File: src/rtl/gray_timer_seq.sv
// rtl/gray_timer_seq.sv - sequencer that arms gray_timer for N back-to-back runs and reports the result
module gray_timer_seq #(
    parameter int SIZE    = 8,
    parameter int RSIZE   = 4,
    parameter int GAP_CYC = 2
) (
    input  logic              Clk,
    input  logic              Rst_n,
    input  logic              Start,
    input  logic              Abort,
    input  logic [SIZE-1:0]   Limit_in,
    input  logic [RSIZE-1:0]  Repeat_in,
    input  logic              Tmr_Int,
    output logic              Tmr_Rst_n,
    output logic [SIZE-1:0]   Tmr_Limit,
    output logic              Busy,
    output logic              Done,
    output logic              Err,
    output logic [RSIZE-1:0]  Run_cnt,
    output logic [SIZE+1:0]   Last_cyc
);

    typedef enum logic [1:0] {IDLE, ARM, RUN, GAP} state_t;

    localparam int GW = (GAP_CYC > 1) ? $clog2(GAP_CYC) : 1;
    localparam logic [GW-1:0]   GAP_LAST = GW'(GAP_CYC - 1);
    // A healthy run ends by 2^SIZE+1 RUN edges, so this leaves margin before flagging a dead timer.
    localparam logic [SIZE+1:0] TMO      = (SIZE+2)'((1 << SIZE) + 4);

    state_t            state;
    logic [RSIZE-1:0]  rep;
    logic [SIZE+1:0]   cyc;
    logic [GW-1:0]     gap_cnt;
    logic [SIZE+1:0]   cyc_nxt;
    logic [RSIZE-1:0]  run_nxt;

    assign cyc_nxt = cyc + 1'b1;
    assign run_nxt = Run_cnt + 1'b1;

    always_ff @(posedge Clk or negedge Rst_n) begin
        if (!Rst_n) begin
            state     <= IDLE;
            rep       <= '0;
            cyc       <= '0;
            gap_cnt   <= '0;
            Tmr_Rst_n <= 1'b0;
            Tmr_Limit <= '0;
            Busy      <= 1'b0;
            Done      <= 1'b0;
            Err       <= 1'b0;
            Run_cnt   <= '0;
            Last_cyc  <= '0;
        end else begin
            Done <= 1'b0;
            if (Abort && state != IDLE) begin
                state     <= IDLE;
                Busy      <= 1'b0;
                Tmr_Rst_n <= 1'b0;
            end else begin
                case (state)
                    IDLE: begin
                        Tmr_Rst_n <= 1'b0;
                        if (Start && !Abort) begin
                            state     <= ARM;
                            Busy      <= 1'b1;
                            Tmr_Limit <= Limit_in;
                            rep       <= (Repeat_in == '0) ? RSIZE'(1) : Repeat_in;
                            Run_cnt   <= '0;
                            Err       <= 1'b0;
                        end
                    end
                    ARM: begin
                        state     <= RUN;
                        Tmr_Rst_n <= 1'b1;
                        cyc       <= '0;
                    end
                    RUN: begin
                        if (Tmr_Int) begin
                            Last_cyc  <= cyc_nxt;
                            Run_cnt   <= run_nxt;
                            Tmr_Rst_n <= 1'b0;
                            if (run_nxt == rep) begin
                                state <= IDLE;
                                Busy  <= 1'b0;
                                Done  <= 1'b1;
                            end else begin
                                state   <= GAP;
                                gap_cnt <= '0;
                            end
                        end else if (cyc_nxt == TMO) begin
                            Err       <= 1'b1;
                            Tmr_Rst_n <= 1'b0;
                            state     <= IDLE;
                            Busy      <= 1'b0;
                        end else begin
                            cyc <= cyc_nxt;
                        end
                    end
                    GAP: begin
                        if (gap_cnt == GAP_LAST) begin
                            state     <= RUN;
                            Tmr_Rst_n <= 1'b1;
                            cyc       <= '0;
                        end else begin
                            gap_cnt <= gap_cnt + 1'b1;
                        end
                    end
                    default: begin
                        state     <= IDLE;
                        Busy      <= 1'b0;
                        Tmr_Rst_n <= 1'b0;
                    end
                endcase
            end
        end
    end

endmodule

File: config.mk
export PLATFORM = ihp-sg13g2
export DESIGN_NAME = gray_timer_seq
export DESIGN_NICKNAME = d
export VERILOG_FILES = /design/src/rtl/gray_timer_seq.sv
export SDC_FILE = /design/constraint.sdc
export NUM_CORES = 1
export LEC_CHECK = 0
export ABC_AREA = 1
export BUFFER_PORTS_ARGS = -buffer_cell sg13g2_buf_2
export CORE_MARGIN = 20
export CORE_UTILIZATION = 51
export DETAILED_ROUTE_END_ITERATION = 16
export PLACE_DENSITY = 0.87
export RECOVER_POWER = 25
export REMOVE_ABC_BUFFERS = 1
export SLEW_MARGIN = 20
export SYNTH_ARGS = -nofsm -noshare
export SYNTH_HDL_FRONTEND = slang
export SYNTH_SLANG_ARGS = --single-unit
File: constraint.sdc
create_clock -name Clk -period 1.5 [get_ports Clk]
set_input_delay 0.075 -clock Clk [delete_from_list [all_inputs] [get_ports Clk]]
set_output_delay 0.075 -clock Clk [all_outputs]
set_load 0.1 [all_outputs]
==> flow_metrics.env, run 1 <==
export IMPL_status="completed"
export IMPL_p_sw_w=0.00147
export IMPL_crit_fanout=6
export IMPL_cts_tree="done"
export IMPL_drt_first_pass_iters=4
export IMPL_cts_made_buffers=9
export IMPL_p_comb_frac=0.370
export IMPL_drive_gt1_frac=0.268
export IMPL_finalCriticalPeriod_ns=1.40
export IMPL_design_core_area_um2=6740
export IMPL_slowest_stage="dfrbpq_2"
export IMPL_leakagePower_nw=170
export IMPL_fin_crit_sh=0.936
export IMPL_fin_cells=287
export IMPL_yosysSeqAreaShare=0.567
export IMPL_preCtsSetupSlack_ns=0.0346
export IMPL_htreeDepth=3
export IMPL_area_delta_synth_final_pct=19.8
export IMPL_grt_pass1_vias=1731
export IMPL_grt_antenna_before_repair=0
export IMPL_yosysTopAreaCell="dfrbpq_1"
export IMPL_diodes=0
export IMPL_end_kind="flip-flop"
export IMPL_die_x_um=125
export IMPL_start_util=0.551
export IMPL_hpwl_um=5460
export IMPL_crit_path_frequent_cell="nand2_2"
export IMPL_maxSlewHeadroom=0.907
export IMPL_vias=1699
export IMPL_fillCellCount=319
export IMPL_multiInputGateArea_um2=1490
export IMPL_ir_drop_v=0.00566
export IMPL_hold_path_class="primary input to flip-flop"
export IMPL_drv_slew=0
export IMPL_p_clk_frac=0.117
export IMPL_switching_share=0.360
export IMPL_synthCells=209
export IMPL_clock_sink_count=43
export IMPL_final_area_um2=4450
export IMPL_syn_mean_instance_area_um2=17.8
export IMPL_ys_ff_latch=43
export IMPL_nets=301
export IMPL_cts_root_buf="buf_4"
export IMPL_rr_startpoint="cyc[1]"
export IMPL_place_congestion=0.495
export IMPL_setup_violations=0
export IMPL_seqCellArea_um2=2110
export IMPL_tap_cells=0
export IMPL_critPathTopFamily="simple AND/OR/NAND/NOR gates"
export IMPL_required_ns=1.61
export IMPL_place_area_um2=4220
export IMPL_hold_viol=0
export IMPL_dpl_cell_count=268
export IMPL_drv_fanout=0
export IMPL_cp_num_buf_inv=3
export IMPL_clkTransAtPathRegs_ns=0.04
export IMPL_clk_latency_ns=0.23
export IMPL_rows=21
export IMPL_worst_pin_slew_ns=0.233
export IMPL_yosysTopAreaCellShare=0.567
export IMPL_clock_fmax_ghz=0.712
export IMPL_synth_warnings=1
export IMPL_grt_total_usage=0.0635
export IMPL_grt_pass1_wl_um=11000
export IMPL_via_per_inst=5.92
export IMPL_ys_top_cells_by_area="dfrbpq_1, mux2_1, nand2_1"
export IMPL_start_kind="flip-flop"
export IMPL_crit_chain="nand2_2 > nor3_2 > nand4_1 > buf_2 > nor2_1 > nor2b_1 > nor2_2 > inv_1 > nor2_2 > nand2_2 > nand2_2 > buf_8 > nand2_1 > nand2_1"
export IMPL_synthDistinctLibCells=23
export IMPL_drtIter0Drc=107
export IMPL_ios=43
export IMPL_drc_errors=0
export IMPL_startpoint="cyc[1]"
export IMPL_cap_viol_max_count=0
export IMPL_hold_slack_ns=0.0286
export IMPL_seqPwrFrac=0.513
export IMPL_path_class="flip-flop to flip-flop"
export IMPL_grt_max_degree=9
export IMPL_power_w=0.00408
export IMPL_critPathMaxStageDelay_ns=0.20
export IMPL_hold_buffers=0
export IMPL_post_drt_wl_per_cell_um=24.4
export IMPL_skew_ns=0.00635
export IMPL_totalWireLength_um=7000
export IMPL_p_int_w=0.00261
export IMPL_netlist_area_um2=3720
export IMPL_grt_ovfl_total=0
export IMPL_min_from="Repeat_in[0]"
export IMPL_cp_arrival_ns=1.51
export IMPL_port_buffers=42
export IMPL_finalWorstSetupSlack_ns=0.0962
export IMPL_clock_path_buffers=2
export IMPL_die_area_um2=15700
export IMPL_die_h_um=125
export IMPL_drtAntennaViolNets=0
export IMPL_powerDensity_nw_per_um2=916
per-layer routing:
metal   track usage  wire length [µm]
Metal3       0.0915              2760
Metal5            0                21
Metal2        0.173              3970
Metal4            0               245
final timing paths:
kind | cells after the start | end | slack, ns
setup / recovery | 14 | cyc[7] | 0.1
hold / removal | 3 | rep[0] | 0.03
setup reg to reg | 14 | cyc[7] | 0.1
hold reg to reg | 2 | Busy | 0.29
max in group asynchronous | 3 | Err | 0.87
min in group asynchronous | 1 | rep[3] | 0.15
placed cells by master, fill, tap and decap left out, types with 2 or more instances in the layout:
master,Yosys,final
a21oi_1,11,11
buf_1,1,19
buf_2,1,47
buf_4,1,9
dfrbpq_1,43,40
dfrbpq_2,0,3
inv_1,18,22
inv_2,1,2
mux2_1,17,17
nand2_1,37,36
nand2_2,7,8
nand2b_1,4,4
nand3_1,8,8
nand4_1,9,9
nor2_1,15,15
nor2_2,4,4
nor2b_1,6,6
nor3_1,3,3
nor3_2,2,2
o21ai_1,9,9
xnor2_1,3,3
xor2_1,6,6
cells in the mapped netlist:
master    number
dfrbpq_1      43
nand2_1       37
inv_1         18
mux2_1        17
nor2_1        15
a21oi_1       11
nand4_1        9
o21ai_1        9
nand3_1        8
nand2_2        7
nor2b_1        6
xor2_1         6
nand2b_1       4
nor2_2         4
nor3_1         3
xnor2_1        3
nor3_2         2
nor4_1         2
buf_1          1
buf_2          1
buf_4          1
inv_2          1
nand3b_1       1
what timing repair did:
| action | CTS | global route |
|---|---|---|
| gates resized for setup | 0 | 12 |
| endpoints found under the setup margin | 0 | 12 |
| setup buffers | 0 | 5 |
worst register-to-register path, delay by kind of cell (launching register included):
kind          cells  stage delay [ns]
simple gates     11             0.82
flops             1             0.20
buf+inv           3             0.28
logic make-up (layout without fill, tap and decap cells):
logic type | after synthesis | count (layout) | share of synthesized area
and+or+nand+nor | 98 | 98 | 0.229
xor gates and xnor gates | 9 | 9 | 0.0352
AOI/OAI and AO/OA | 20 | 20 | 0.0488
DFF | 43 | 43 | 0.567
muxes | 17 | 17 | 0.0830
buffers and inverters | 22 | 100 | 0.0366
stage by stage:
stage / setup TNS, ns / util
global route: -0.305 / 0.660
CTS: 0 / 0.649
floorplan: -0.0158 / -
detailed placement: 0 / 0.625
global placement: 0 / 0.625
finish: 0 / 0.660
cell type report:
cell class / count / area share
Timing Repair Buffer: 67 / 0.132
Clock inverter: 5 / 0.00611
Clock buffer: 9 / 0.0293
Sequential cell: 43 / 0.474
Multi-Input combinational cell: 144 / 0.334
Inverter: 19 / 0.0240
state kept, by name (all words and copies together), names as in the netlist:
name and cells:
rep 4, Last_cyc 10, state 2, Run_cnt 4
gap_cnt 1, Err 1, Busy 1, cyc 10
Tmr_Rst_n 1, Done 1, Tmr_Limit 8
power groups by stage:
stage | logic, W | registers (W) | clock network (W)
floorplan | 0.000410 | 0.00281 | 0
global route | 0.00159 | 0.00212 | 0.000531
detailed placement | 0.00147 | 0.00211 | 0
CTS | 0.00148 | 0.00209 | 0.000486
global placement | 0.00144 | 0.00210 | 0
finish | 0.00151 | 0.00209 | 0.000478
Power figures use the tool's default switching activity.
==> run 2: changes to the inputs <==
- CORE_UTILIZATION: 51 -> 25
- PLACE_DENSITY: 0.87 -> 0.55
- clock period: 1.5 -> 1.2 ns (I/O delays scaled with it)
==> flow_metrics.env, run 2 (synthesis gave the netlist of run 1 again) <==
export IMPL_status="finished with violations"
export IMPL_violations="negative setup slack"
export IMPL_crit_chain="nand2_2 > nor3_2 > nand4_1 > buf_4 > xnor2_1 > nor2_2 > nand2_2 > nand2_2 > nand3_1 > nand2_1 > nand2_1"
export IMPL_mostFrequentLayoutCells="buf_1, buf_2, dfrbpq_1"
export IMPL_grt_antenna_before_repair=0
export IMPL_leakagePower_nw=606
export IMPL_cts_tree="done"
export IMPL_rsz0062_at_grt="yes"
export IMPL_die_x_um=162
export IMPL_tap_cells=0
export IMPL_min_to="Tmr_Limit[7]"
export IMPL_diodes=0
export IMPL_hold_viol=0
export IMPL_via_per_inst=5.28
export IMPL_r2r_end="Busy"
export IMPL_grt_total_usage=0.0400
export IMPL_drtAntennaViolNets=0
export IMPL_grt_max_degree=9
export IMPL_required_ns=1.31
export IMPL_skew_ns=0.00410
export IMPL_drtIter0Drc=52
export IMPL_start_kind="flip-flop"
export IMPL_drc_errors=0
export IMPL_ir_drop_v=0.00857
export IMPL_slowest_stage="dfrbpq_1"
export IMPL_grt_ovfl_total=0
export IMPL_vias=1727
export IMPL_powerDensity_nw_per_um2=1050
export IMPL_grt_pass1_wl_um=11600
export IMPL_critPathMaxStageDelay_ns=0.19
export IMPL_power_w=0.00516
export IMPL_dr_wl_metal4_um=87
export IMPL_die_area_um2=26200
export IMPL_reg_top3="Last_cyc x10, cyc x10, Tmr_Limit x8"
export IMPL_cap_viol_max_count=0
export IMPL_holdPathStages=2
export IMPL_crit_path_frequent_cell="nand2_2"
export IMPL_fin_crit_sh=1.02
export IMPL_finalCriticalPeriod_ns=1.22
export IMPL_grt_pass1_vias=1885
export IMPL_rr_worst_depth=11
export IMPL_preCtsSetupSlack_ns=-0.0568
export IMPL_port_buffers=42
export IMPL_nets=341
export IMPL_start_util=0.261
export IMPL_crit_fanout=4
export IMPL_fillCellCount=939
export IMPL_rr_startpoint="cyc[1]"
export IMPL_ios=43
export IMPL_end_kind="flip-flop"
export IMPL_design_core_area_um2=14200
export IMPL_drive_gt1_frac=0.294
export IMPL_wl_metal2_um=3890
export IMPL_drt_first_pass_iters=4
export IMPL_place_congestion=0.507
export IMPL_drv_fanout=0
export IMPL_clock_sink_count=43
export IMPL_hold_path_class="primary input to flip-flop"
export IMPL_clkTransAtPathRegs_ns=0.04
export IMPL_cts_made_buffers=9
export IMPL_area_delta_synth_final_pct=31.9
export IMPL_post_drt_wl_per_cell_um=22.8
export IMPL_setup_violations=5
export IMPL_drv_slew=0
export IMPL_hold_slack_ns=0.0224
export IMPL_clock_fmax_ghz=0.818
export IMPL_die_h_um=162
export IMPL_htreeDepth=3
export IMPL_rows=31
export IMPL_finalWorstSetupSlack_ns=-0.0225
export IMPL_final_common_cell="buf_1"
export IMPL_min_from="Limit_in[7]"
export IMPL_wl_metal3_um=3470
export IMPL_path_class="flip-flop to flip-flop"
export IMPL_worst_pin_slew_ns=0.228
export IMPL_clk_latency_ns=0.23
export IMPL_totalWireLength_um=7450
export IMPL_maxSlewHeadroom=0.909
export IMPL_cp_arrival_ns=1.33
export IMPL_clock_path_buffers=2
export IMPL_cts_root_buf="buf_4"
export IMPL_r2r_slack_ns=-0.02
export IMPL_hpwl_um=5670
run 2: cell count changes in the layout (fill, tap and decap cells not counted), sizes merged:
cell,previous run,this run
dlygate4sd3,0,7
buf,76,109
run 2: area by class of cell:
class                   instances  area, µm²  area share
multi-input cells             144       1530       0.312
inverters                      19        111      0.0226
flip-flops and latches         43       2110       0.431
clock inverters                 5       27.2     0.00555
clock buffers                   9        131      0.0266
repair buffers                107        989       0.202
run 2: worst max path at each step:
stage | depth (start not counted) | end | startpoint
2_1_floorplan | 8 | Busy | Run_cnt[0]
5_1_grt | 11 | Busy | cyc[2]
3_5_place_dp | 11 | Busy | cyc[2]
4_1_cts | 11 | Busy | cyc[1]
6_report | 11 | Busy | cyc[1]
3_3_place_gp | 11 | Busy | cyc[2]
run 2: where the power goes:
part / internal (W) / switching [W]
Sequential: 0.00247 / 0.000138
Combinational: 0.000562 / 0.00138
Clock: 0.000288 / 0.000325
Total: 0.00332 / 0.00184
run 2: what timing repair did:
item	in CTS	in global routing
setup buffers	12	6
gates resized for setup	11	13
endpoints found under the setup margin	15	18
pin swaps	7	7
hold endpoints to repair	0	7
hold buffers	0	7
run 2: stage by stage:
stage	TNS [ns]	utilization	instances	cell area, µm²
floorplan	-3.55	-	206	3690
global placement	-0.0655	0.313	292	4450
detailed placement	-0.266	0.313	292	4450
CTS	-0.196	0.333	318	4730
global route	-1.51	0.345	327	4900
finish	-0.0780	0.345	327	4900
run 2: layer usage:
| layer | share of wire | vias to the layer above | track usage |
|---|---|---|---|
| Metal1 | - | 961 | - |
| Metal2 | 0.52 | 749 | 0.0928 |
| Metal3 | 0.47 | 17 | 0.0698 |
| Metal4 | 0.012 | 0 | 0 |
| Metal5 | 0 | - | 0 |
run 2: critical path: cells and delay by family, from the launching register on:
kind | cells | cell delay [ns]
xor gates and xnor gates | 1 | 0.11
DFF | 1 | 0.19
and+or+nand+nor | 9 | 0.68
buffers and inverters | 1 | 0.11
==> run 3: changes to the inputs <==
- CORE_ASPECT_RATIO: unset -> 0.7
- SKIP_CTS_REPAIR_TIMING: unset -> 1
==> flow_metrics.env, run 3 (synthesis gave the netlist of run 1 again) <==
export IMPL_ir_drop_v=0.00732
export IMPL_path_depth=12
export IMPL_mostFrequentLayoutCells="buf_1, buf_2, dfrbpq_1"
export IMPL_grt_max_degree=9
export IMPL_grt_pass1_wl_um=11200
export IMPL_end_kind="flip-flop"
export IMPL_finalSetupTns_ns=-0.880
export IMPL_rsz0062_at_grt="yes"
export IMPL_cts_root_buf="buf_8"
export IMPL_crit_chain="nand2_2 > nor3_2 > buf_1 > nand3_1 > nand2_1 > nand2_1 > nand2_2 > nor2_2 > nand2_2 > buf_4 > nand4_1 > nand2_1"
export IMPL_clk_latency_ns=0.17
export IMPL_critPathTopFamily="simple AND/OR/NAND/NOR gates"
export IMPL_path_class="flip-flop to flip-flop"
export IMPL_final_common_cell="buf_1"
export IMPL_cts_tree="done"
export IMPL_rows=26
export IMPL_holdPathStages=3
export IMPL_die_h_um=142
export IMPL_via_per_inst=5.31
export IMPL_drtAntennaViolNets=0
export IMPL_violations="negative setup slack"
export IMPL_required_ns=1.26
export IMPL_cp_num_buf_inv=2
export IMPL_fin_crit_sh=1.07
export IMPL_start_kind="flip-flop"
export IMPL_tap_cells=0
export IMPL_crit_fanout=8
export IMPL_finalCriticalPeriod_ns=1.28
export IMPL_drtIter0Drc=76
export IMPL_grt_total_usage=0.0393
export IMPL_totalWireLength_um=7430
export IMPL_clock_sink_count=43
export IMPL_grt_antenna_before_repair=0
export IMPL_start_util=0.260
export IMPL_rr_worst_depth=12
export IMPL_drv_fanout=0
export IMPL_design_core_area_um2=14300
export IMPL_hold_viol=0
export IMPL_hold_path_class="primary input to flip-flop"
export IMPL_skew_ns=0.00346
export IMPL_finalWorstSetupSlack_ns=-0.0804
export IMPL_ios=43
export IMPL_utilization=0.338
export IMPL_area_delta_synth_final_pct=29.9
export IMPL_port_buffers=42
export IMPL_nets=332
export IMPL_drive_gt1_frac=0.283
export IMPL_powerDensity_nw_per_um2=1150
export IMPL_place_congestion=0.503
export IMPL_status="finished with violations"
export IMPL_diodes=0
export IMPL_clkTransAtPathRegs_ns=0.03
export IMPL_htreeDepth=3
export IMPL_clock_path_buffers=2
export IMPL_reg_top3="Last_cyc x10, cyc x10, Tmr_Limit x8"
export IMPL_clock_fmax_ghz=0.781
export IMPL_cap_viol_max_count=0
export IMPL_setup_violations=14
export IMPL_power_w=0.00553
export IMPL_fillCellCount=940
export IMPL_slowest_stage="dfrbpq_1"
export IMPL_worst_pin_slew_ns=0.225
export IMPL_critPathMaxStageDelay_ns=0.19
export IMPL_grt_pass1_vias=1746
export IMPL_hpwl_um=5920
export IMPL_maxSlewHeadroom=0.910
export IMPL_drc_errors=0
export IMPL_cp_arrival_ns=1.34
export IMPL_cts_made_buffers=9
export IMPL_drt_first_pass_iters=4
export IMPL_grt_ovfl_total=0
export IMPL_drv_slew=0
export IMPL_post_drt_wl_per_cell_um=23.3
export IMPL_vias=1687
export IMPL_r2r_slack_ns=-0.08
export IMPL_die_area_um2=26400
export IMPL_leakagePower_nw=614
export IMPL_die_x_um=186
[run 3: changes by cell type in the layout (fill, tap and decap cells not counted), sizes merged]
| cell | before | now |
|---|---|---|
| buf | 109 | 107 |
| dlygate4sd3 | 7 | 0 |
[run 3: final timing paths]
| path | start | to |
|---|---|---|
| setup / recovery | cyc[1] | cyc[2] |
| hold / removal | Repeat_in[0] | rep[0] |
| setup reg to reg | cyc[1] | cyc[2] |
| hold reg to reg | Last_cyc[0] | Last_cyc[0] |
| max in group asynchronous | Rst_n | gap_cnt |
| min in group asynchronous | Rst_n | Tmr_Rst_n |
[run 3: area by class of cell]
class	count	area, µm²	area share
clock inverters	5	27.2	0.00564
clock buffers	9	212	0.0440
repair buffers	98	840	0.174
multi-input cells	144	1530	0.317
inverters	19	107	0.0222
flip-flops and latches	43	2110	0.438
[run 3: metal layers]
layer	part of all wire	track usage	routed length (µm)
Metal2	0.47	0.0837	3490
Metal3	0.52	0.0741	3830
Metal4	0.011	0	82
Metal5	0.0032	0	24
[run 3: through the flow]
step | worst slack (ns) | cells | hold slack, ns | area (µm²)
after global routing | -0.181 | 318 | 0.0595 | 4830
after detailed placement | -0.0868 | 302 | 0.253 | 4510
after CTS | -0.101 | 316 | 0.0622 | 4750
after global placement | -0.103 | 302 | 0.252 | 4510
after floorplan | -0.316 | 206 | 0.157 | 3690
final | -0.0804 | 318 | 0.0743 | 4830
[run 3: tightest hold or removal path, cell delays in order]
cell and delay [ns]:
buf_2 0.06, a21oi_1 0.05, o21ai_1 0.05
[run 3: power by group]
| group | internal, W | switching, W |
|---|---|---|
| clock network | 0.000563 | 0.000373 |
| logic | 0.000582 | 0.00139 |
| registers | 0.00248 | 0.000139 |
| total | 0.00362 | 0.00191 |
